The PDK used here is ASAP7 with modified .lib files: the timing, capacitance and power values were changed, while the .lef, .gds and wire RC files are unchanged. All results below are for the modified .lib, and differ from what the original PDK gives.

File: config.mk
export PLATFORM = asap7
export DESIGN_NAME = ripemd160_padder
export DESIGN_NICKNAME = d
export VERILOG_FILES = /design/src/rtl/ripemd160_padder.sv
export SDC_FILE = /design/constraint.sdc
export NUM_CORES = 1
export LEC_CHECK = 0
export BUFFER_PORTS_ARGS = -buffer_cell BUFx2_ASAP7_75t_R
export CORE_MARGIN = 1
export CORE_UTILIZATION = 35
export CORNER = WC
export CTS_BUF_LIST = BUFx16f_ASAP7_75t_R
export CTS_CLUSTER_SIZE = 14
export DETAILED_ROUTE_END_ITERATION = 8
export MAX_ROUTING_LAYER = M5
export SYNTH_ARGS = -nofsm -noshare
export SYNTH_HDL_FRONTEND = slang
export SYNTH_SLANG_ARGS = --single-unit
export WC_NLDM_LIB_FILES = /design/modified/asap7sc7p5t_AO_RVT_SS_nldm_211120.lib /design/modified/asap7sc7p5t_INVBUF_RVT_SS_nldm_220122.lib /design/modified/asap7sc7p5t_OA_RVT_SS_nldm_211120.lib /design/modified/asap7sc7p5t_SIMPLE_RVT_SS_nldm_211120.lib /design/modified/asap7sc7p5t_SEQ_RVT_SS_nldm_220123.lib
File: constraint.sdc
# times in ps, capacitances in fF
create_clock -name clk -period 995 [get_ports clk]
set_input_delay 149.25 -clock clk [delete_from_list [all_inputs] [get_ports clk]]
set_output_delay 149.25 -clock clk [all_outputs]
set_load 5 [all_outputs]
File: src/rtl/ripemd160_padder.sv
// ripemd160_padder: packs a 32-bit word message stream into padded 512-bit RIPEMD-160 blocks.
// Latency: a full data block is valid 1 cycle after its 16th word; the final block is valid 2 cycles after i_last.
// Backpressure: i_ready is low outside FILL, and a block is held stable until o_valid && o_ready.
//
// Ports:
//   clk, rst              rising-edge clock, synchronous active-high reset
//   i_valid/i_ready       word handshake; i_data lanes little-endian, i_bytes valid bytes of the i_last word
//   o_valid/o_ready       block handshake; o_block X[0] at [511:480], o_last marks the digest-final block
// Optional build macro: RIPEMD_PAD_BSWAP_EN (treat i_data as big-endian and byte-swap before storing)
module ripemd160_padder #(
  parameter int LEN_BITS = 64
) (
  input  logic         clk,
  input  logic         rst,
  input  logic         i_valid,
  input  logic [31:0]  i_data,
  input  logic [2:0]   i_bytes,
  input  logic         i_last,
  output logic         i_ready,
  output logic         o_valid,
  output logic [511:0] o_block,
  output logic         o_last,
  input  logic         o_ready
);

  // Byte counter width; the bit length is this count shifted left by 3.
  localparam int LW = LEN_BITS - 3;

  typedef enum logic [1:0] {FILL, PAD, EMIT, EXTRA} state_t;

  state_t        state_q;
  logic [31:0]   x_q [16];
  logic [3:0]    widx_q;
  logic [6:0]    pcnt_q;    // message bytes in the current block, 0..64
  logic [LW-1:0] len_q;
  logic          pend_q;    // length-only block still owed
  logic          mark_q;    // that block also carries the 0x80 marker
  logic          valid_q;
  logic          last_q;

  logic [31:0]   din;
  logic [2:0]    nb;
  logic [31:0]   mask;
  logic [LW-1:0] len_d;
  logic [6:0]    pcnt_d;
  logic [63:0]   bitlen;

  always_comb begin
`ifdef RIPEMD_PAD_BSWAP_EN
    din = {i_data[7:0], i_data[15:8], i_data[23:16], i_data[31:24]};
`else
    din = i_data;
`endif
    // Non-last words always count 4 bytes; a last-word count above 4 is clamped.
    nb = i_last ? ((i_bytes > 3'd4) ? 3'd4 : i_bytes) : 3'd4;
    mask = '0;
    for (int k = 0; k < 4; k++) begin
      mask[8*k +: 8] = (3'(k) < nb) ? 8'hFF : 8'h00;
    end
    len_d  = len_q + LW'(nb);
    pcnt_d = pcnt_q + 7'(nb);
    bitlen = 64'({len_q, 3'b000});
  end

  always_ff @(posedge clk) begin
    if (rst) begin
      state_q <= FILL;
      for (int j = 0; j < 16; j++) x_q[j] <= '0;
      widx_q  <= '0;
      pcnt_q  <= '0;
      len_q   <= '0;
      pend_q  <= 1'b0;
      mark_q  <= 1'b0;
      valid_q <= 1'b0;
      last_q  <= 1'b0;
    end else begin
      case (state_q)
        FILL: begin
          if (i_valid) begin
            x_q[widx_q] <= din & mask;
            len_q       <= len_d;
            pcnt_q      <= pcnt_d;
            widx_q      <= widx_q + 4'd1;
            if (i_last) begin
              state_q <= PAD;
            end else if (widx_q == 4'd15) begin
              state_q <= EMIT;
              valid_q <= 1'b1;
              last_q  <= 1'b0;
            end
          end
        end
        PAD: begin
          state_q <= EMIT;
          valid_q <= 1'b1;
          // Bytes after the marker are already zero: X is cleared per block and
          // invalid lanes are masked on write.
          if (pcnt_q < 7'd64) begin
            x_q[pcnt_q[5:2]][{pcnt_q[1:0], 3'b000} +: 8] <= 8'h80;
          end
          if (pcnt_q < 7'd56) begin
            x_q[14] <= bitlen[31:0];
            x_q[15] <= bitlen[63:32];
            last_q  <= 1'b1;
          end else begin
            // No room for the length field: a second block follows.
            last_q <= 1'b0;
            pend_q <= 1'b1;
            mark_q <= (pcnt_q == 7'd64);
          end
        end
        EXTRA: begin
          x_q[0]  <= mark_q ? 32'h0000_0080 : 32'h0;
          x_q[14] <= bitlen[31:0];
          x_q[15] <= bitlen[63:32];
          mark_q  <= 1'b0;
          last_q  <= 1'b1;
          valid_q <= 1'b1;
          state_q <= EMIT;
        end
        EMIT: begin
          if (o_ready) begin
            valid_q <= 1'b0;
            last_q  <= 1'b0;
            for (int j = 0; j < 16; j++) x_q[j] <= '0;
            if (pend_q) begin
              pend_q  <= 1'b0;
              state_q <= EXTRA;
            end else begin
              state_q <= FILL;
              widx_q  <= '0;
              pcnt_q  <= '0;
              if (last_q) len_q <= '0;
            end
          end
        end
        default: state_q <= FILL;
      endcase
    end
  end

  assign i_ready = (state_q == FILL) && !rst;
  assign o_valid = valid_q;
  assign o_last  = last_q;

  always_comb begin
    o_block = '0;
    for (int j = 0; j < 16; j++) begin
      o_block[511-32*j -: 32] = x_q[j];
    end
  end

endmodule

File: asap7_excerpts/config.mk
# Some lines of asap7/config.mk
# The design's config.mk overrides what is set with ?=.
export DONT_USE_CELLS          = *x1p*_ASAP7* *xp*_ASAP7*
export DONT_USE_CELLS          += SDF* ICG*
export IO_PLACER_H             ?= M4
export IO_PLACER_V             ?= M5
export MIN_ROUTING_LAYER       ?= M2
export MIN_CLK_ROUTING_LAYER   ?= M4
export MAX_ROUTING_LAYER       ?= M7
File: asap7_excerpts/tech.lef
# Some lines of asap7/lef/asap7_tech_1x_201209.lef
LAYER M2
  TYPE ROUTING ;
  DIRECTION HORIZONTAL ;
  WIDTH 0.018 ;
  PITCH 0.045 0.036 ;
END M2
LAYER M3
  TYPE ROUTING ;
  DIRECTION VERTICAL ;
  PITCH 0.036 ;
  WIDTH 0.018 ;
END M3
LAYER M4
  TYPE ROUTING ;
  DIRECTION HORIZONTAL ;
  PITCH 0.048 ;
  WIDTH 0.024 ;
END M4
LAYER M5
  TYPE ROUTING ;
  DIRECTION VERTICAL ;
  PITCH 0.048 ;
  WIDTH 0.024 ;
END M5
LAYER M6
  TYPE ROUTING ;
  DIRECTION HORIZONTAL ;
  PITCH 0.064 ;
  WIDTH 0.032 ;
END M6
LAYER M7
  TYPE ROUTING ;
  DIRECTION VERTICAL ;
  PITCH 0.064 ;
  WIDTH 0.032 ;
  TYPE ROUTING ;
  DIRECTION VERTICAL ;
END M7
# Some lines of asap7/lef/asap7sc7p5t_28_R_1x_220121a.lef
SITE asap7sc7p5t
  CLASS CORE ;
  SIZE 0.054 BY 0.270 ;
END asap7sc7p5t
File: asap7_excerpts/setRC.tcl
# Some lines of asap7/setRC.tcl
# kohm/um and fF/um, for estimates until the routed wires are extracted.
set_layer_rc -layer M2 -resistance 4.62311E-02 -capacitance 1.84542E-01
set_layer_rc -layer M3 -resistance 3.63251E-02 -capacitance 1.53955E-01
set_layer_rc -layer M4 -resistance 2.03083E-02 -capacitance 1.89434E-01
set_layer_rc -layer M5 -resistance 1.93005E-02 -capacitance 1.71593E-01
set_layer_rc -layer M6 -resistance 1.18619E-02 -capacitance 1.76146E-01
set_layer_rc -layer M7 -resistance 1.25311E-02 -capacitance 1.47030E-01
set_wire_rc -signal -resistance 3.23151E-02 -capacitance 1.73323E-01
set_wire_rc -clock -resistance 5.13971E-02 -capacitance 1.44549E-01
File: asap7_excerpts/modified/cells.lib
/* modified .lib: these are not the original PDK's values */
/* Excerpt of the modified library that the flow read. Cells: for some kinds of gate, the type with
   the most instances after synthesis of run 1. Some cells of the worst setup path after synthesis
   of run 1 are included. Some of that path's arcs have their delay table, with only the index
   points near the path's slews and loads. Of an arc's conditions, only those that set its delay on
   the path are kept. Further tables are examples, with their first few index points only. Units and
   nominal conditions, the same in each file, are given once. Everything else is left out. */
/* /design/modified/asap7sc7p5t_AO_RVT_SS_nldm_211120.lib (modified) */
library (asap7sc7p5t_AO_RVT_SS_nldm_211120) {
  delay_model : table_lookup;
  capacitive_load_unit (1,ff);
  leakage_power_unit : "1pW";
  time_unit : "1ps";
  voltage_unit : "1V";
  nom_voltage : 0.63;
  lu_table_template (delay_template_7x7_x1) {
    variable_1 : input_net_transition;
    variable_2 : total_output_net_capacitance;
  }
  cell (AO21x1_ASAP7_75t_R) {
    area : 0.08748;
    leakage_power () {
      value : 1994.46;
    }
    pin (Y) {
      direction : output;
      function : "(A1 * A2) + (B)";
      max_capacitance : 46.08;
    }
    pin (A1) {
      direction : input;
      capacitance : 0.334429;
      rise_capacitance : 0.334429;
      fall_capacitance : 0.329589;
    }
    pin (A2) {
      direction : input;
      capacitance : 0.343364;
      rise_capacitance : 0.343209;
      fall_capacitance : 0.343364;
    }
    pin (B) {
      direction : input;
      capacitance : 0.343942;
      rise_capacitance : 0.341472;
      fall_capacitance : 0.343942;
    }
  }
  cell (AO221x1_ASAP7_75t_R) {
    area : 0.1458;
    pin (Y) {
      direction : output;
      function : "(A1 * A2) + (B1 * B2) + (C)";
      max_capacitance : 46.08;
      timing () {
        related_pin : "B1";
        timing_sense : positive_unate;
        timing_type : combinational;
        when : "(A1 * !A2 * B2 * !C)";
        cell_fall (delay_template_7x7_x1) {
          index_1 ("20, 40");
          index_2 ("0.72, 1.44, 2.88");
          values ( \
            "59.9582, 67.3317, 79.4207", \
            "67.1975, 74.5677, 86.7767" \
          );
        }
      }
    }
    pin (A1) {
      direction : input;
      capacitance : 0.284151;
      rise_capacitance : 0.282307;
      fall_capacitance : 0.284151;
    }
    pin (A2) {
      direction : input;
      capacitance : 0.263034;
      rise_capacitance : 0.262443;
      fall_capacitance : 0.263034;
    }
    pin (B1) {
      direction : input;
      capacitance : 0.314376;
      rise_capacitance : 0.314304;
      fall_capacitance : 0.314376;
    }
    pin (B2) {
      direction : input;
      capacitance : 0.29319;
      rise_capacitance : 0.29319;
      fall_capacitance : 0.29053;
    }
    pin (C) {
      direction : input;
      capacitance : 0.291132;
      rise_capacitance : 0.288408;
      fall_capacitance : 0.291132;
    }
  }
}
/* /design/modified/asap7sc7p5t_INVBUF_RVT_SS_nldm_220122.lib (modified) */
library (asap7sc7p5t_INVBUF_RVT_SS_nldm_211120) {
  lu_table_template (delay_template_7x7_x1) {
    variable_1 : input_net_transition;
    variable_2 : total_output_net_capacitance;
  }
  cell (BUFx2_ASAP7_75t_R) {
    area : 0.0729;
    leakage_power () {
      value : 1716.17;
    }
    pin (Y) {
      direction : output;
      function : "A";
      max_capacitance : 92.16;
    }
    pin (A) {
      direction : input;
      capacitance : 0.400135;
      rise_capacitance : 0.400135;
      fall_capacitance : 0.400036;
    }
  }
  cell (BUFx4f_ASAP7_75t_R) {
    area : 0.11664;
    pin (Y) {
      direction : output;
      function : "A";
      max_capacitance : 184.32;
      timing () {
        related_pin : "A";
        timing_sense : positive_unate;
        timing_type : combinational;
        cell_rise (delay_template_7x7_x1) {
          index_1 ("5, 10");
          index_2 ("2.88, 5.76, 11.52");
          values ( \
            "42.5146, 52.1237, 69.8187", \
            "45.7086, 55.3207, 73.0124" \
          );
        }
      }
    }
    pin (A) {
      direction : input;
      capacitance : 0.749403;
      rise_capacitance : 0.749403;
      fall_capacitance : 0.748775;
    }
  }
  cell (INVx1_ASAP7_75t_R) {
    area : 0.04374;
    leakage_power () {
      value : 947.592;
    }
    pin (Y) {
      direction : output;
      function : "!A";
      max_capacitance : 46.08;
      timing () {
        related_pin : "A";
        timing_sense : negative_unate;
        timing_type : combinational;
        cell_rise (delay_template_7x7_x1) {
          index_1 ("5, 10, 20");
          index_2 ("0.72, 1.44");
          values ( \
            "11.029, 16.2319", \
            "12.9931, 18.2319", \
            "16.8831, 22.232" \
          );
        }
      }
    }
    pin (A) {
      direction : input;
      capacitance : 0.532465;
      rise_capacitance : 0.532465;
      fall_capacitance : 0.531863;
    }
  }
}
/* /design/modified/asap7sc7p5t_OA_RVT_SS_nldm_211120.lib (modified) */
library (asap7sc7p5t_OA_RVT_SS_nldm_211120) {
  lu_table_template (delay_template_7x7_x1) {
    variable_1 : input_net_transition;
    variable_2 : total_output_net_capacitance;
  }
  power_lut_template (power_template_7x7_x1) {
    variable_1 : input_transition_time;
    variable_2 : total_output_net_capacitance;
  }
  cell (OAI21x1_ASAP7_75t_R) {
    area : 0.11664;
    leakage_power () {
      value : 2653.8;
    }
    pin (Y) {
      direction : output;
      function : "(!A1 * !A2) + (!B)";
      max_capacitance : 46.08;
      timing () {
        related_pin : "A1";
        timing_sense : negative_unate;
        timing_type : combinational;
        cell_rise (delay_template_7x7_x1) {
          index_1 ("5, 10");
          index_2 ("0.72, 1.44, 2.88");
          values ( \
            "30.5264, 39.9724, 58.5741", \
            "33.3763, 42.7773, 61.5128" \
          );
        }
      }
      internal_power () {
        related_pin : "B";
        when : "(!A1 * A2)";
        rise_power (power_template_7x7_x1) {
          index_1 ("5, 10, 20");
          index_2 ("0.72, 1.44");
          values ( \
            "0.205647, 0.20822", \
            "0.201992, 0.204559", \
            "0.197062, 0.200521" \
          );
        }
      }
    }
    pin (A1) {
      direction : input;
      capacitance : 0.832874;
      rise_capacitance : 0.832874;
      fall_capacitance : 0.824969;
    }
    pin (A2) {
      direction : input;
      capacitance : 0.708237;
      rise_capacitance : 0.708237;
      fall_capacitance : 0.706724;
    }
    pin (B) {
      direction : input;
      capacitance : 0.945724;
      rise_capacitance : 0.944978;
      fall_capacitance : 0.945724;
    }
  }
}
/* /design/modified/asap7sc7p5t_SIMPLE_RVT_SS_nldm_211120.lib (modified) */
library (asap7sc7p5t_SIMPLE_RVT_SS_nldm_211120) {
  lu_table_template (delay_template_7x7_x1) {
    variable_1 : input_net_transition;
    variable_2 : total_output_net_capacitance;
  }
  power_lut_template (power_template_7x7_x1) {
    variable_1 : input_transition_time;
    variable_2 : total_output_net_capacitance;
  }
  cell (AND3x1_ASAP7_75t_R) {
    area : 0.08748;
    leakage_power () {
      value : 1869.67;
    }
    pin (Y) {
      direction : output;
      function : "(A * B * C)";
      max_capacitance : 46.08;
      timing () {
        related_pin : "C";
        timing_sense : positive_unate;
        timing_type : combinational;
        cell_rise (delay_template_7x7_x1) {
          index_1 ("10, 20, 40");
          index_2 ("0.72, 1.44, 2.88");
          values ( \
            "58.0234, 67.6951, 84.4999", \
            "61.4318, 71.0587, 87.8564", \
            "67.6234, 77.2878, 94.051" \
          );
        }
      }
    }
    pin (A) {
      direction : input;
      capacitance : 0.466368;
      rise_capacitance : 0.464989;
      fall_capacitance : 0.466368;
    }
    pin (B) {
      direction : input;
      capacitance : 0.434463;
      rise_capacitance : 0.434463;
      fall_capacitance : 0.426686;
    }
    pin (C) {
      direction : input;
      capacitance : 0.433792;
      rise_capacitance : 0.433792;
      fall_capacitance : 0.424512;
    }
  }
  cell (FAx1_ASAP7_75t_R) {
    area : 0.20412;
    leakage_power () {
      value : 3362.66;
    }
    pin (CON) {
      direction : output;
      function : "(!A * !B) + (!A * !CI) + (!B * !CI)";
      max_capacitance : 46.08;
      timing () {
        related_pin : "CI";
        timing_sense : negative_unate;
        timing_type : combinational;
        when : "(A * !B)";
        cell_fall (delay_template_7x7_x1) {
          index_1 ("40, 80");
          index_2 ("0.72, 1.44, 2.88");
          values ( \
            "43.4015, 52.4141, 69.6789", \
            "57.3835, 69.1309, 89.1458" \
          );
        }
      }
    }
    pin (SN) {
      direction : output;
      function : "(A * B * !CI) + (A * !B * CI) + (!A * B * CI) + (!A * !B * !CI)";
      max_capacitance : 46.08;
    }
    pin (A) {
      direction : input;
      capacitance : 1.32832;
      rise_capacitance : 1.32832;
      fall_capacitance : 1.32571;
    }
    pin (B) {
      direction : input;
      capacitance : 1.45342;
      rise_capacitance : 1.45261;
      fall_capacitance : 1.45342;
    }
    pin (CI) {
      direction : input;
      capacitance : 1.10292;
      rise_capacitance : 1.09929;
      fall_capacitance : 1.10292;
    }
  }
  cell (NAND2x1_ASAP7_75t_R) {
    area : 0.08748;
    leakage_power () {
      value : 979.104;
    }
    pin (Y) {
      direction : output;
      function : "(!A) + (!B)";
      max_capacitance : 46.08;
      timing () {
        related_pin : "A";
        timing_sense : negative_unate;
        timing_type : combinational;
        cell_rise (delay_template_7x7_x1) {
          index_1 ("5, 10");
          index_2 ("0.72, 1.44");
          values ( \
            "18.8702, 24.8537", \
            "20.943, 26.9779" \
          );
        }
      }
    }
    pin (A) {
      direction : input;
      capacitance : 0.795413;
      rise_capacitance : 0.795413;
      fall_capacitance : 0.767481;
    }
    pin (B) {
      direction : input;
      capacitance : 0.795022;
      rise_capacitance : 0.794943;
      fall_capacitance : 0.795022;
    }
  }
  cell (NOR2x1_ASAP7_75t_R) {
    area : 0.08748;
    leakage_power () {
      value : 1163.18;
    }
    pin (Y) {
      direction : output;
      function : "(!A * !B)";
      max_capacitance : 46.08;
      timing () {
        related_pin : "A";
        timing_sense : negative_unate;
        timing_type : combinational;
        cell_rise (delay_template_7x7_x1) {
          index_1 ("5, 10, 20");
          index_2 ("0.72, 1.44");
          values ( \
            "21.4748, 28.636", \
            "23.9883, 31.2026", \
            "28.3394, 35.6076" \
          );
        }
      }
    }
    pin (A) {
      direction : input;
      capacitance : 0.799174;
      rise_capacitance : 0.776128;
      fall_capacitance : 0.799174;
    }
    pin (B) {
      direction : input;
      capacitance : 0.812306;
      rise_capacitance : 0.812306;
      fall_capacitance : 0.810841;
    }
  }
  cell (OR3x1_ASAP7_75t_R) {
    area : 0.08748;
    leakage_power () {
      value : 1237.79;
    }
    pin (Y) {
      direction : output;
      function : "(A) + (B) + (C)";
      max_capacitance : 46.08;
      internal_power () {
        related_pin : "C";
        rise_power (power_template_7x7_x1) {
          index_1 ("5, 10, 20");
          index_2 ("0.72, 1.44");
          values ( \
            "0.0511862, 0.0530221", \
            "0.0501631, 0.0519996", \
            "0.047654, 0.0491999" \
          );
        }
      }
    }
    pin (A) {
      direction : input;
      capacitance : 0.455819;
      rise_capacitance : 0.455819;
      fall_capacitance : 0.455204;
    }
    pin (B) {
      direction : input;
      capacitance : 0.424049;
      rise_capacitance : 0.418576;
      fall_capacitance : 0.424049;
    }
    pin (C) {
      direction : input;
      capacitance : 0.424482;
      rise_capacitance : 0.417067;
      fall_capacitance : 0.424482;
    }
  }
  cell (OR5x1_ASAP7_75t_R) {
    area : 0.11664;
    pin (Y) {
      direction : output;
      function : "(A) + (B) + (C) + (D) + (E)";
      max_capacitance : 46.08;
      timing () {
        related_pin : "E";
        timing_sense : positive_unate;
        timing_type : combinational;
        cell_fall (delay_template_7x7_x1) {
          index_1 ("20, 40");
          index_2 ("0.72, 1.44");
          values ( \
            "78.1362, 85.6424", \
            "81.4045, 88.9068" \
          );
        }
      }
    }
    pin (A) {
      direction : input;
      capacitance : 0.400938;
      rise_capacitance : 0.400938;
      fall_capacitance : 0.39921;
    }
    pin (B) {
      direction : input;
      capacitance : 0.360833;
      rise_capacitance : 0.355657;
      fall_capacitance : 0.360833;
    }
    pin (C) {
      direction : input;
      capacitance : 0.359551;
      rise_capacitance : 0.352813;
      fall_capacitance : 0.359551;
    }
    pin (D) {
      direction : input;
      capacitance : 0.360613;
      rise_capacitance : 0.352677;
      fall_capacitance : 0.360613;
    }
    pin (E) {
      direction : input;
      capacitance : 0.391486;
      rise_capacitance : 0.382729;
      fall_capacitance : 0.391486;
    }
  }
  cell (XNOR2x2_ASAP7_75t_R) {
    area : 0.16038;
    leakage_power () {
      value : 4624.74;
    }
    pin (Y) {
      direction : output;
      function : "(A * B) + (!A * !B)";
      max_capacitance : 92.16;
      timing () {
        related_pin : "B";
        timing_sense : negative_unate;
        timing_type : combinational;
        when : "!A";
        cell_rise (delay_template_7x7_x1) {
          index_1 ("20, 40");
          index_2 ("1.44, 2.88");
          values ( \
            "91.6906, 101.94", \
            "102.714, 112.981" \
          );
        }
      }
    }
    pin (A) {
      direction : input;
      capacitance : 0.712731;
      rise_capacitance : 0.712088;
      fall_capacitance : 0.712731;
    }
    pin (B) {
      direction : input;
      capacitance : 0.678445;
      rise_capacitance : 0.678445;
      fall_capacitance : 0.611182;
    }
  }
}
/* /design/modified/asap7sc7p5t_SEQ_RVT_SS_nldm_220123.lib (modified) */
library (asap7sc7p5t_SEQ_RVT_SS_nldm_220123) {
  lu_table_template (delay_template_7x7) {
    variable_1 : input_net_transition;
    variable_2 : total_output_net_capacitance;
  }
  power_lut_template (passive_power_template_7x1) {
    variable_1 : input_transition_time;
  }
  cell (DFFHQNx1_ASAP7_75t_R) {
    area : 0.2916;
    leakage_power () {
      value : 3494.55;
    }
    pin (QN) {
      direction : output;
      function : "IQN";
      max_capacitance : 46.08;
      timing () {
        related_pin : "CLK";
        timing_sense : non_unate;
        timing_type : rising_edge;
        cell_rise (delay_template_7x7) {
          index_1 ("5, 10");
          index_2 ("0.72, 1.44, 2.88");
          values ( \
            "102.651, 114.037, 132.68", \
            "105.344, 116.721, 135.373" \
          );
        }
      }
    }
    pin (CLK) {
      direction : input;
      capacitance : 0.334978;
      rise_capacitance : 0.334925;
      fall_capacitance : 0.334978;
      internal_power () {
        when : "(!D * !QN)";
        fall_power (passive_power_template_7x1) {
          index_1 ("5, 10, 20");
          values ( \
            "0.469354, 0.467167, 0.462906" \
          );
        }
      }
    }
    pin (D) {
      direction : input;
      capacitance : 0.393545;
      rise_capacitance : 0.393545;
      fall_capacitance : 0.388993;
    }
    ff (IQN,IQNN) {
      clocked_on : "CLK";
      next_state : "!D";
    }
  }
}
# results with the modified .lib
Cells and area after synthesis of run 1, for the excerpt's cell types.
Cells by type: INVx1 (count 614, area 26.856 um^2); DFFHQNx1 (count 590, area 172.044 um^2); OR3x1 (count 415, area 36.304 um^2); OAI21x1 (count 360, area 41.990 um^2); AND3x1 (count 278, area 24.319 um^2); BUFx2 (count 248, area 18.079 um^2); AO21x1 (count 121, area 10.585 um^2); AO221x1 (count 59, area 8.602 um^2); NAND2x1 (count 57, area 4.986 um^2); XNOR2x2 (count 31, area 4.972 um^2); NOR2x1 (count 31, area 2.712 um^2); OR5x1 (count 17, area 1.983 um^2); BUFx4f (count 5, area 0.583 um^2); FAx1 (count 3, area 0.612 um^2); other types (27) (count 408, area 46.321 um^2); total (count 3237, area 400.950 um^2).

Cell delays on the worst setup path before layout of run 1. Ideal clock, no wire load.

Kind: input -> register. Arrival at the input port: 149.2 ps.

Arc by arc: BUFx4f (arc A to Y, edge in and out rise to rise, input transition 0.0 ps, output load 4.75 fF, cell delay 45.6 ps); AND2x4 (arc B to Y, edge in and out rise to rise, input transition 41.9 ps, output load 3.67 fF, cell delay 65.3 ps); AND3x1 (arc C to Y, edge in and out rise to rise, input transition 35.2 ps, output load 1.10 fF, cell delay 71.2 ps); FAx1 (arc CI to CON, edge in and out rise to fall, input transition 42.4 ps, output load 1.67 fF, cell delay 56.1 ps); AO21x1 (arc B to Y, edge in and out fall to fall, input transition 85.1 ps, output load 1.18 fF, cell delay 67.3 ps); AO221x1 (arc B1 to Y, edge in and out fall to fall, input transition 28.9 ps, output load 0.85 fF, cell delay 64.5 ps); OR5x1 (arc E to Y, edge in and out fall to fall, input transition 27.8 ps, output load 0.61 fF, cell delay 78.3 ps); XNOR2x2 (arc B to Y, edge in and out fall to rise, input transition 26.4 ps, output load 0.42 fF, cell delay 87.9 ps); AND2x2 (arc B to Y, edge in and out rise to rise, input transition 25.4 ps, output load 0.39 fF, cell delay 49.9 ps).

Data arrival time: 735.4 ps. Required time: 950.3 ps. Slack: 214.9 ps.

# results with the modified .lib
==> results.toml, run 1 <==
[synth]
synth-seq-area-share_pct = 42.91
netlist_area_um2 = 401.0
synth_top_area_share_pct = 42.91
synthCells = 3237
avgSynthCellArea_um2 = 0.1239
synth_area_leaders = "DFFHQNx1 (43%), OAI21x1 (10%), OR3x1 (9.1%), INVx1 (6.7%), AND3x1 (6.1%)"
syn_nets = 3280
ys_types = 41
yosys.area.top_type = "DFFHQNx1"
yosysWarnings = 1
ys_ff_latch = 590

[cts]
clockRootBuffer = "BUFx16f"
clock-sinks = 590
cts_post_setup_buffers_inserted = 0
cts_tree = "built"
cts_resized = 0
clk_pin_slew_worst_paths_ps = 32
htreeDepth = 2
cts_buffers = 48
clkLatencyLatePin_ps = 224
cts_hold_buf = 2
clockBufferDepth = 3

[sta]
fin_crit_sh_pct = 94.39
clock_skew_ps = 23.76
setup_violations = 0
tightest_slew_ps = 285.3
hold_viol = 0
max_freq_ghz = 1.065
rsz0062_at_grt = "no"
timing.final.ws_setup_ps = 55.80
fin_crit_ps = 939.2
maxSlewViolCount = 0
fin_tns_setup_ps = 0
slew_headroom_pct = 10.83
hold_ws_ps = 37.62

[cells_and_area]
num_antenna_cells = 0
layout-drive-gt1-share_pct = 24.94
mostFrequentLayoutCells = "INVx1 (618), DFFHQNx1 (590), BUFx2 (556)"
final_nets = 3597
final_common_cell = "INVx1"
area_growth_pct = 11.47
post-route-cell-area_um2 = 446.9

[detailed_routing]
via_per_inst = 7.780
num_vias = 30140
wl_per_cell_um = 3.291
first_pass_iters = 6
drc_errors = 0
drt-total-wl_um = 12750
ant_nets = 0
drtIter0Drc = 959

[worst_setup_path]
reg2reg_slack_ps = 56
critPathArrivalTime_ps = 1098
worstPathMaxFanout = 16
worstSetupPathType = "flip-flop to flip-flop"
reg2reg_to = "x_q[10][31]"
reg2reg_depth = 7
endpoint_kind = "flip-flop"
cp_slowest_cell = "DFFHQNx1"
timing.rr.start = "state_q[0]"
slowest_delay_ps = 171
crit_required_ps = 1154
cp-start-kind = "flip-flop"
crit_chain = "NOR2x1, NAND2x1, BUFx6f, AND2x2, AO32x1, INVx1, OAI21x1"

[global_route]
grt_pass1_vias = 26240
grt_pass1_wl_um = 17530
grt_max_degree = 68
grtUsageTotal_pct = 14.87
grt-ovfl-total = 0

[place]
preCtsSetupSlack_ps = 36.65
gp_congestion = 0.6593
dp_hpwl_um = 9544
dpl_cell_area_um2 = 430.0
io_buffers = 554

[worst_hold_path]
min_to = "x_q[15][25]"
min_from = "i_data[25]"
hold_class = "input pin to flip-flop"
min_path_cells = 3

[run]
max_cap_viol_count = 0

[pwr]
leakage_uw = 7.538
vdd_ir_drop_max_v = 0.001212
powerDensity_nw_per_um2 = 2331
finalPower_uw = 1042

[status]
status = "finished clean"

[floorplan]
die_x_um = 35.85
rows = 125
core_area_um2 = 1141
start_util_pct = 35.14
ioPinCount = 555
die_h_um = 35.85
dieArea_um2 = 1285
==> worst max-delay path, delay by kind of cell (launching register included) <==
family / cells / cell delay, ps
simple gates: 3 / 286
compound gates: 2 / 180
buf+inv: 2 / 229
flops: 1 / 171
==> how the worst max path moves through the flow <==
stage,slack [ps],startpoint,end,cells past startpoint
after global placement,60,rst,x_q[10][31],8
after CTS,65,state_q[0],x_q[5][31],7
final,56,state_q[0],x_q[10][31],7
after global routing,27,state_q[0],x_q[5][31],7
after floorplan,215,i_last,len_q[58],9
after detailed placement,37,rst,x_q[5][31],8
==> sequential cells by signal, summed over array words and instances, names as in the netlist <==
signal   cells
widx_q       4
pcnt_q       7
o_last       1
len_q       61
state_q      2
mark_q       1
x_q        512
pend_q       1
o_valid      1
==> synth_stat cells <==
cell,n
OR2x2,30
OAI21x1,360
NOR3x1,8
OR5x1,17
AO221x1,59
NAND3x1,9
AOI221x1,2
OAI22x1,3
AND3x1,278
OA33x2,3
FAx1,3
AOI211x1,3
BUFx3,57
AO31x2,3
AO21x1,121
XNOR2x2,31
BUFx2,248
OA21x2,22
AND4x1,14
OA211x2,9
AND4x2,1
INVx1,614
AND2x4,13
NAND2x2,36
XNOR2x1,1
AOI22x1,1
INVx2,2
BUFx4f,5
AO32x1,14
AOI21x1,20
OR4x1,53
NAND2x1,57
NOR2x1,31
OA31x2,1
AND2x2,60
AND5x1,2
AO22x1,1
OR3x1,415
DFFHQNx1,590
BUFx6f,39
XOR2x2,1
==> logic make-up after synthesis <==
logic type,share of synthesized area (%)
buffers and inverters,14.04
and+or+nand+nor,23.75
adders and majority gates,0.1527
DFF,42.91
xor gates and xnor gates,1.324
AOI/OAI and AO/OA,17.82
==> routing by layer <==
| layer | vias to the layer above | track usage [%] | wire length (µm) |
|---|---|---|---|
| M7 | - | - | 0 |
| M6 | 0 | - | 0 |
| M5 | 0 | 2.884 | 516 |
| M4 | 390 | 3.552 | 1437 |
| M3 | 2102 | 21.97 | 5779 |
| M2 | 16570 | 27.54 | 5014 |
| M1 | 11080 | - | - |
==> where the power goes <==
part	leakage [µW]	total (µW)	switching (µW)	internal (µW)
combinational	5.56	117	85.3	25.8
clock	0.331	331	173	158
sequential	1.65	594	4.87	587
==> layout make-up <==
cell class,instances,area [µm²]
sequential,590,172.0
tap,313,9.127
inverter,616,26.97
clock inverter,8,1.079
multi-input combinational,1682,172.7
clock buffer,49,15.72
timing repair buffer,616,49.28
fill,5667,694.0
==> through the flow <==
stage / std cells / utilization (%)
global route: 3874 / 39.17
finish: 3874 / 39.17
floorplan: 3237 / -
CTS: 3874 / 39.17
global placement: 3815 / 37.69
detailed placement: 3815 / 37.69
(Power assumes the default switching activity.)
==> run 2: changes to the inputs <==
--- a/config.mk
+++ b/config.mk
@@ -13,6 +13,7 @@
 export CTS_CLUSTER_SIZE = 14
 export DETAILED_ROUTE_END_ITERATION = 8
 export MAX_ROUTING_LAYER = M5
+export REMOVE_ABC_BUFFERS = 1
 export SYNTH_ARGS = -nofsm -noshare
 export SYNTH_HDL_FRONTEND = slang
 export SYNTH_SLANG_ARGS = --single-unit
# results with the modified .lib
==> results.toml, run 2 (synthesis results as in run 1) <==
[cells_and_area]
reg_top3 = "x_q x512, len_q x61, pcnt_q x7"
finish.utilization_pct = 39.22
regArea_um2 = 172.0
fillCellCount = 5608
top_register = "x_q"
final_nets = 3601
layout-drive-gt1-share_pct = 25.06
num_antenna_cells = 0
multiInputGateArea_um2 = 172.7
final_common_cell = "INVx1"
largest_reg_flops = 512
mostFrequentLayoutCells = "INVx1 (615), DFFHQNx1 (590), BUFx2 (556)"
area_growth_pct = 11.59

[global_route]
grtUsageTotal_pct = 14.53
grt-ovfl-total = 0
grt_max_degree = 62
grt_pass1_vias = 25940
grt_pass1_wl_um = 17220

[cts]
htreeDepth = 2
clockBufferDepth = 3
cts_buffers = 48
clkLatencyLatePin_ps = 218
cts_post_setup_buffers_inserted = 0
clockRootBuffer = "BUFx16f"
clk_pin_slew_worst_paths_ps = 32
cts_resized = 0
clock-sinks = 590
cts_tree = "built"

[worst_hold_path]
min_to = "x_q[15][27]"
min_from = "i_data[27]"
hold_class = "input pin to flip-flop"
min_path_cells = 3

[detailed_routing]
via_per_inst = 7.854
first_pass_iters = 4
num_vias = 30440
drc_errors = 0
wl_per_cell_um = 3.222
drtIter0Drc = 876
drt-total-wl_um = 12490
ant_nets = 0

[pwr]
leakage_uw = 7.554
powerDensity_nw_per_um2 = 2317
finalPower_uw = 1037
vdd_ir_drop_max_v = 0.001145

[worst_setup_path]
worstPathMaxFanout = 16
reg2reg_slack_ps = 85
cp-start-kind = "flip-flop"
worstSetupPathType = "flip-flop to flip-flop"
timing.rr.start = "state_q[1]"
endpoint_kind = "flip-flop"
critPathArrivalTime_ps = 1063
reg2reg_depth = 8
setup.worst_path.start = "state_q[1]"
crit_required_ps = 1147
reg2reg_to = "x_q[11][0]"

[status]
status = "finished clean"

[floorplan]
core_area_um2 = 1141
die_x_um = 35.85
rows = 125
ioPinCount = 555
die_h_um = 35.85
dieArea_um2 = 1285
start_util_pct = 35.14

[place]
io_buffers = 554
gp_congestion = 0.6700
dp_hpwl_um = 9404

[run]
max_cap_viol_count = 0

[sta]
setup_violations = 0
clock_skew_ps = 20.65
tightest_slew_ps = 287.3
fin_crit_ps = 910.5
fin_crit_sh_pct = 91.50
max_freq_ghz = 1.098
maxSlewViolCount = 0
hold_viol = 0
rsz0062_at_grt = "no"
fin_tns_setup_ps = 0
slew_headroom_pct = 10.22
run 2: per-stage QoR:
| stage | cell area, µm² | hold WS [ps] | std cells | worst slack (ps) |
|---|---|---|---|---|
| finish | 447.4 | 44.39 | 3876 | 84.54 |
| global route | 447.4 | 27.31 | 3876 | 47.28 |
| CTS | 447.4 | 26.25 | 3876 | 83.81 |
| detailed placement | 430.6 | 122.8 | 3819 | 59.87 |
| global placement | 430.6 | 123.8 | 3819 | 70.90 |
| floorplan | 371.6 | 120.4 | 2888 | -897.3 |
run 2: final cells by class:
cell class / count / area share, %
multi-input cells: 1682 / 38.60
clock buffers: 48 / 3.441
well taps: 313 / 2.040
clock inverters: 7 / 0.2965
flip-flops and latches: 590 / 38.45
repair buffers: 620 / 11.14
inverters: 616 / 6.028
run 2: critical path: stages (launching register included):
cell      delay [ps]
DFFHQNx1         149
BUFx6f            88
NAND2x2           44
OAI21x1           52
OA211x2          188
BUFx6f           107
AND3x1           115
OR3x1             67
OAI21x1           28
run 2: worst max path at each step:
stage | cells past startpoint | end
4_1_cts | 8 | x_q[11][0]
3_3_place_gp | 8 | x_q[10][0]
5_1_grt | 8 | x_q[11][5]
3_5_place_dp | 8 | x_q[10][0]
6_report | 8 | x_q[11][0]
2_1_floorplan | 5 | x_q[7][2]
run 2: metal layers:
layer,GRT usage [%],wire [µm],share of wire [%],up-vias
M7,-,0,0,-
M6,-,0,0,0
M5,2.519,441,3.5,0
M4,3.378,1267,10,384
M3,21.57,5759,46,2126
M2,27.13,5021,40,16850
M1,-,-,-,11090
run 2: what timing repair did:
action                                  4_1_cts  5_1_grt
endpoints found under the setup margin        0        0
hold buffers                                  2        0
hold endpoints to repair                      2        0
run 2: report_power, final:
part	leakage (µW)	total, µW	switching (µW)	internal [µW]
Combinational	5.58	115	83.7	25.9
Sequential	1.65	594	4.88	587
Clock	0.327	327	172	155
Total	7.55	1040	261	768
==> run 3: changes to the inputs <==
--- a/config.mk
+++ b/config.mk
@@ -5,7 +5,7 @@
 export SDC_FILE = /design/constraint.sdc
 export NUM_CORES = 1
 export LEC_CHECK = 0
-export BUFFER_PORTS_ARGS = -buffer_cell BUFx2_ASAP7_75t_R
+export BUFFER_PORTS_ARGS = -buffer_cell BUFx4_ASAP7_75t_R
 export CORE_MARGIN = 1
 export CORE_UTILIZATION = 35
 export CORNER = WC
# results with the modified .lib
==> results.toml, run 3 (synthesis results as in run 1) <==
[status]
status = "finished clean"

[worst_setup_path]
worstSetupPathType = "flip-flop to flip-flop"
reg2reg_depth = 8
critPathTopFamily = "simple AND/OR/NAND/NOR gates"
crit_buf_inv = 2
endpoint_kind = "flip-flop"
crit_cells = 8
critPathArrivalTime_ps = 1098
cp-start-kind = "flip-flop"
timing.rr.start = "state_q[1]"
cp_slowest_cell = "DFFHQNx1"
crit_required_ps = 1189
reg2reg_to = "x_q[8][25]"
worstPathMaxFanout = 13
reg2reg_slack_ps = 91
crit_chain = "BUFx6f, AND3x1, AND2x2, AO21x2, BUFx6f, AND3x1, OR3x1, OAI21x1"
setup.worst_path.start = "state_q[1]"
slowest_delay_ps = 157
cp-endpoint = "x_q[8][25]"

[detailed_routing]
first_pass_iters = 4
drt-total-wl_um = 12530
via_per_inst = 7.828
ant_nets = 0
drc_errors = 0
wl_per_cell_um = 3.234
num_vias = 30330
drtIter0Drc = 783

[cts]
cts_tree = "built"
clk_pin_slew_worst_paths_ps = 32
htreeDepth = 2
clockBufferDepth = 3
clock-sinks = 590
clkLatencyLatePin_ps = 220
clockRootBuffer = "BUFx16f"
cts_buffers = 48
cts_resized = 0
cts_post_setup_buffers_inserted = 0

[global_route]
grt-ovfl-total = 0
grtUsageTotal_pct = 14.64
grt_pass1_vias = 26030
grt_max_degree = 71
grt_pass1_wl_um = 17350

[cells_and_area]
regArea_um2 = 172.0
largest_reg_flops = 512
reg_top3 = "x_q x512, len_q x61, pcnt_q x7"
mostFrequentLayoutCells = "INVx1 (615), DFFHQNx1 (590), BUFx4 (554)"
area_growth_pct = 15.63
final_nets = 3601
layout-drive-gt1-share_pct = 25.04
finish.utilization_pct = 40.64
post-route-cell-area_um2 = 463.6
final_common_cell = "INVx1"
instances_no_fill = 3875
fillCellCount = 5562
top_register = "x_q"
multiInputGateArea_um2 = 172.7
num_antenna_cells = 0

[sta]
fin_crit_sh_pct = 90.89
fin_tns_setup_ps = 0
rsz0062_at_grt = "no"
clock_skew_ps = 19.28
max_freq_ghz = 1.106
maxSlewViolCount = 0
timing.final.ws_setup_ps = 90.69
setup_violations = 0
tightest_slew_ps = 275.1
fin_crit_ps = 904.3
hold_viol = 0
slew_headroom_pct = 14.04

[run]
max_cap_viol_count = 0

[place]
dpl_cell_area_um2 = 446.7
io_buffers = 554
preCtsSetupSlack_ps = 62.02
dp.cells = 3819
dp_hpwl_um = 9340
gp_congestion = 0.6427

[floorplan]
die_x_um = 35.85
die_h_um = 35.85
start_util_pct = 35.14
rows = 125
dieArea_um2 = 1285
ioPinCount = 555
core_area_um2 = 1141

[pwr]
leakage_uw = 8.467
powerDensity_nw_per_um2 = 2256
vdd_ir_drop_max_v = 0.001287

[worst_hold_path]
hold_class = "input pin to flip-flop"
## run 3: cell types whose count changed in the layout (fill, tap and decap cells not counted), sizes merged
cell     previous run  this run
BUF               668       669
CKINVDC             3         2
INV               620       619
## run 3: cell type report
class / instances / area share (%)
Clock buffer: 49 / 3.390
Clock inverter: 5 / 0.2201
Inverter: 616 / 5.818
Multi-Input combinational cell: 1682 / 37.25
Sequential cell: 590 / 37.11
Tap cell: 313 / 1.969
Timing Repair Buffer: 620 / 14.24
## run 3: repair_timing
item | CTS | global route
hold endpoints to repair | 3 | 0
endpoints found under the setup margin | 0 | 0
hold buffers | 2 | 0
## run 3: power by group
| group | switching, µW | internal (µW) |
|---|---|---|
| registers | 4.73 | 587 |
| logic | 83.4 | 29.3 |
| clock network | 174 | 158 |
## run 3: worst min-delay path by stage
| stage | start | end | slack, ps | cells past startpoint |
|---|---|---|---|---|
| final | i_data[27] | x_q[15][27] | 55 | 3 |
| after global routing | i_data[29] | x_q[14][29] | 38 | 3 |
| after CTS | i_data[27] | x_q[15][27] | 38 | 3 |
| after detailed placement | x_q[4][7] | x_q[4][7] | 123 | 2 |
| after global placement | x_q[7][7] | x_q[7][7] | 124 | 2 |
| after floorplan | x_q[10][7] | x_q[10][7] | 120 | 2 |
## run 3: worst reg2reg max path, stage delays in order (launching register included)
cell and delay [ps]:
DFFHQNx1 157, BUFx6f 98, AND3x1 114, AND2x2 86, AO21x2 90, BUFx6f 112
AND3x1 129, OR3x1 57, OAI21x1 34
## run 3: per-stage QoR
stage               hold slack (ps)  power (µW)
finish                        55.41        1046
global route                  38.19        1071
CTS                           38.30        1049
detailed placement            123.1       736.2
global placement              123.6       736.2
floorplan                     120.4       689.1
## run 3: per-layer routing
metal,vias up,routed length (µm),track usage (%)
M1,11090,-,-
M2,16760,5090,27.65
M3,2103,5659,21.30
M4,379,1341,3.755
M5,0,443,2.404
M6,0,0,-
M7,-,0,-
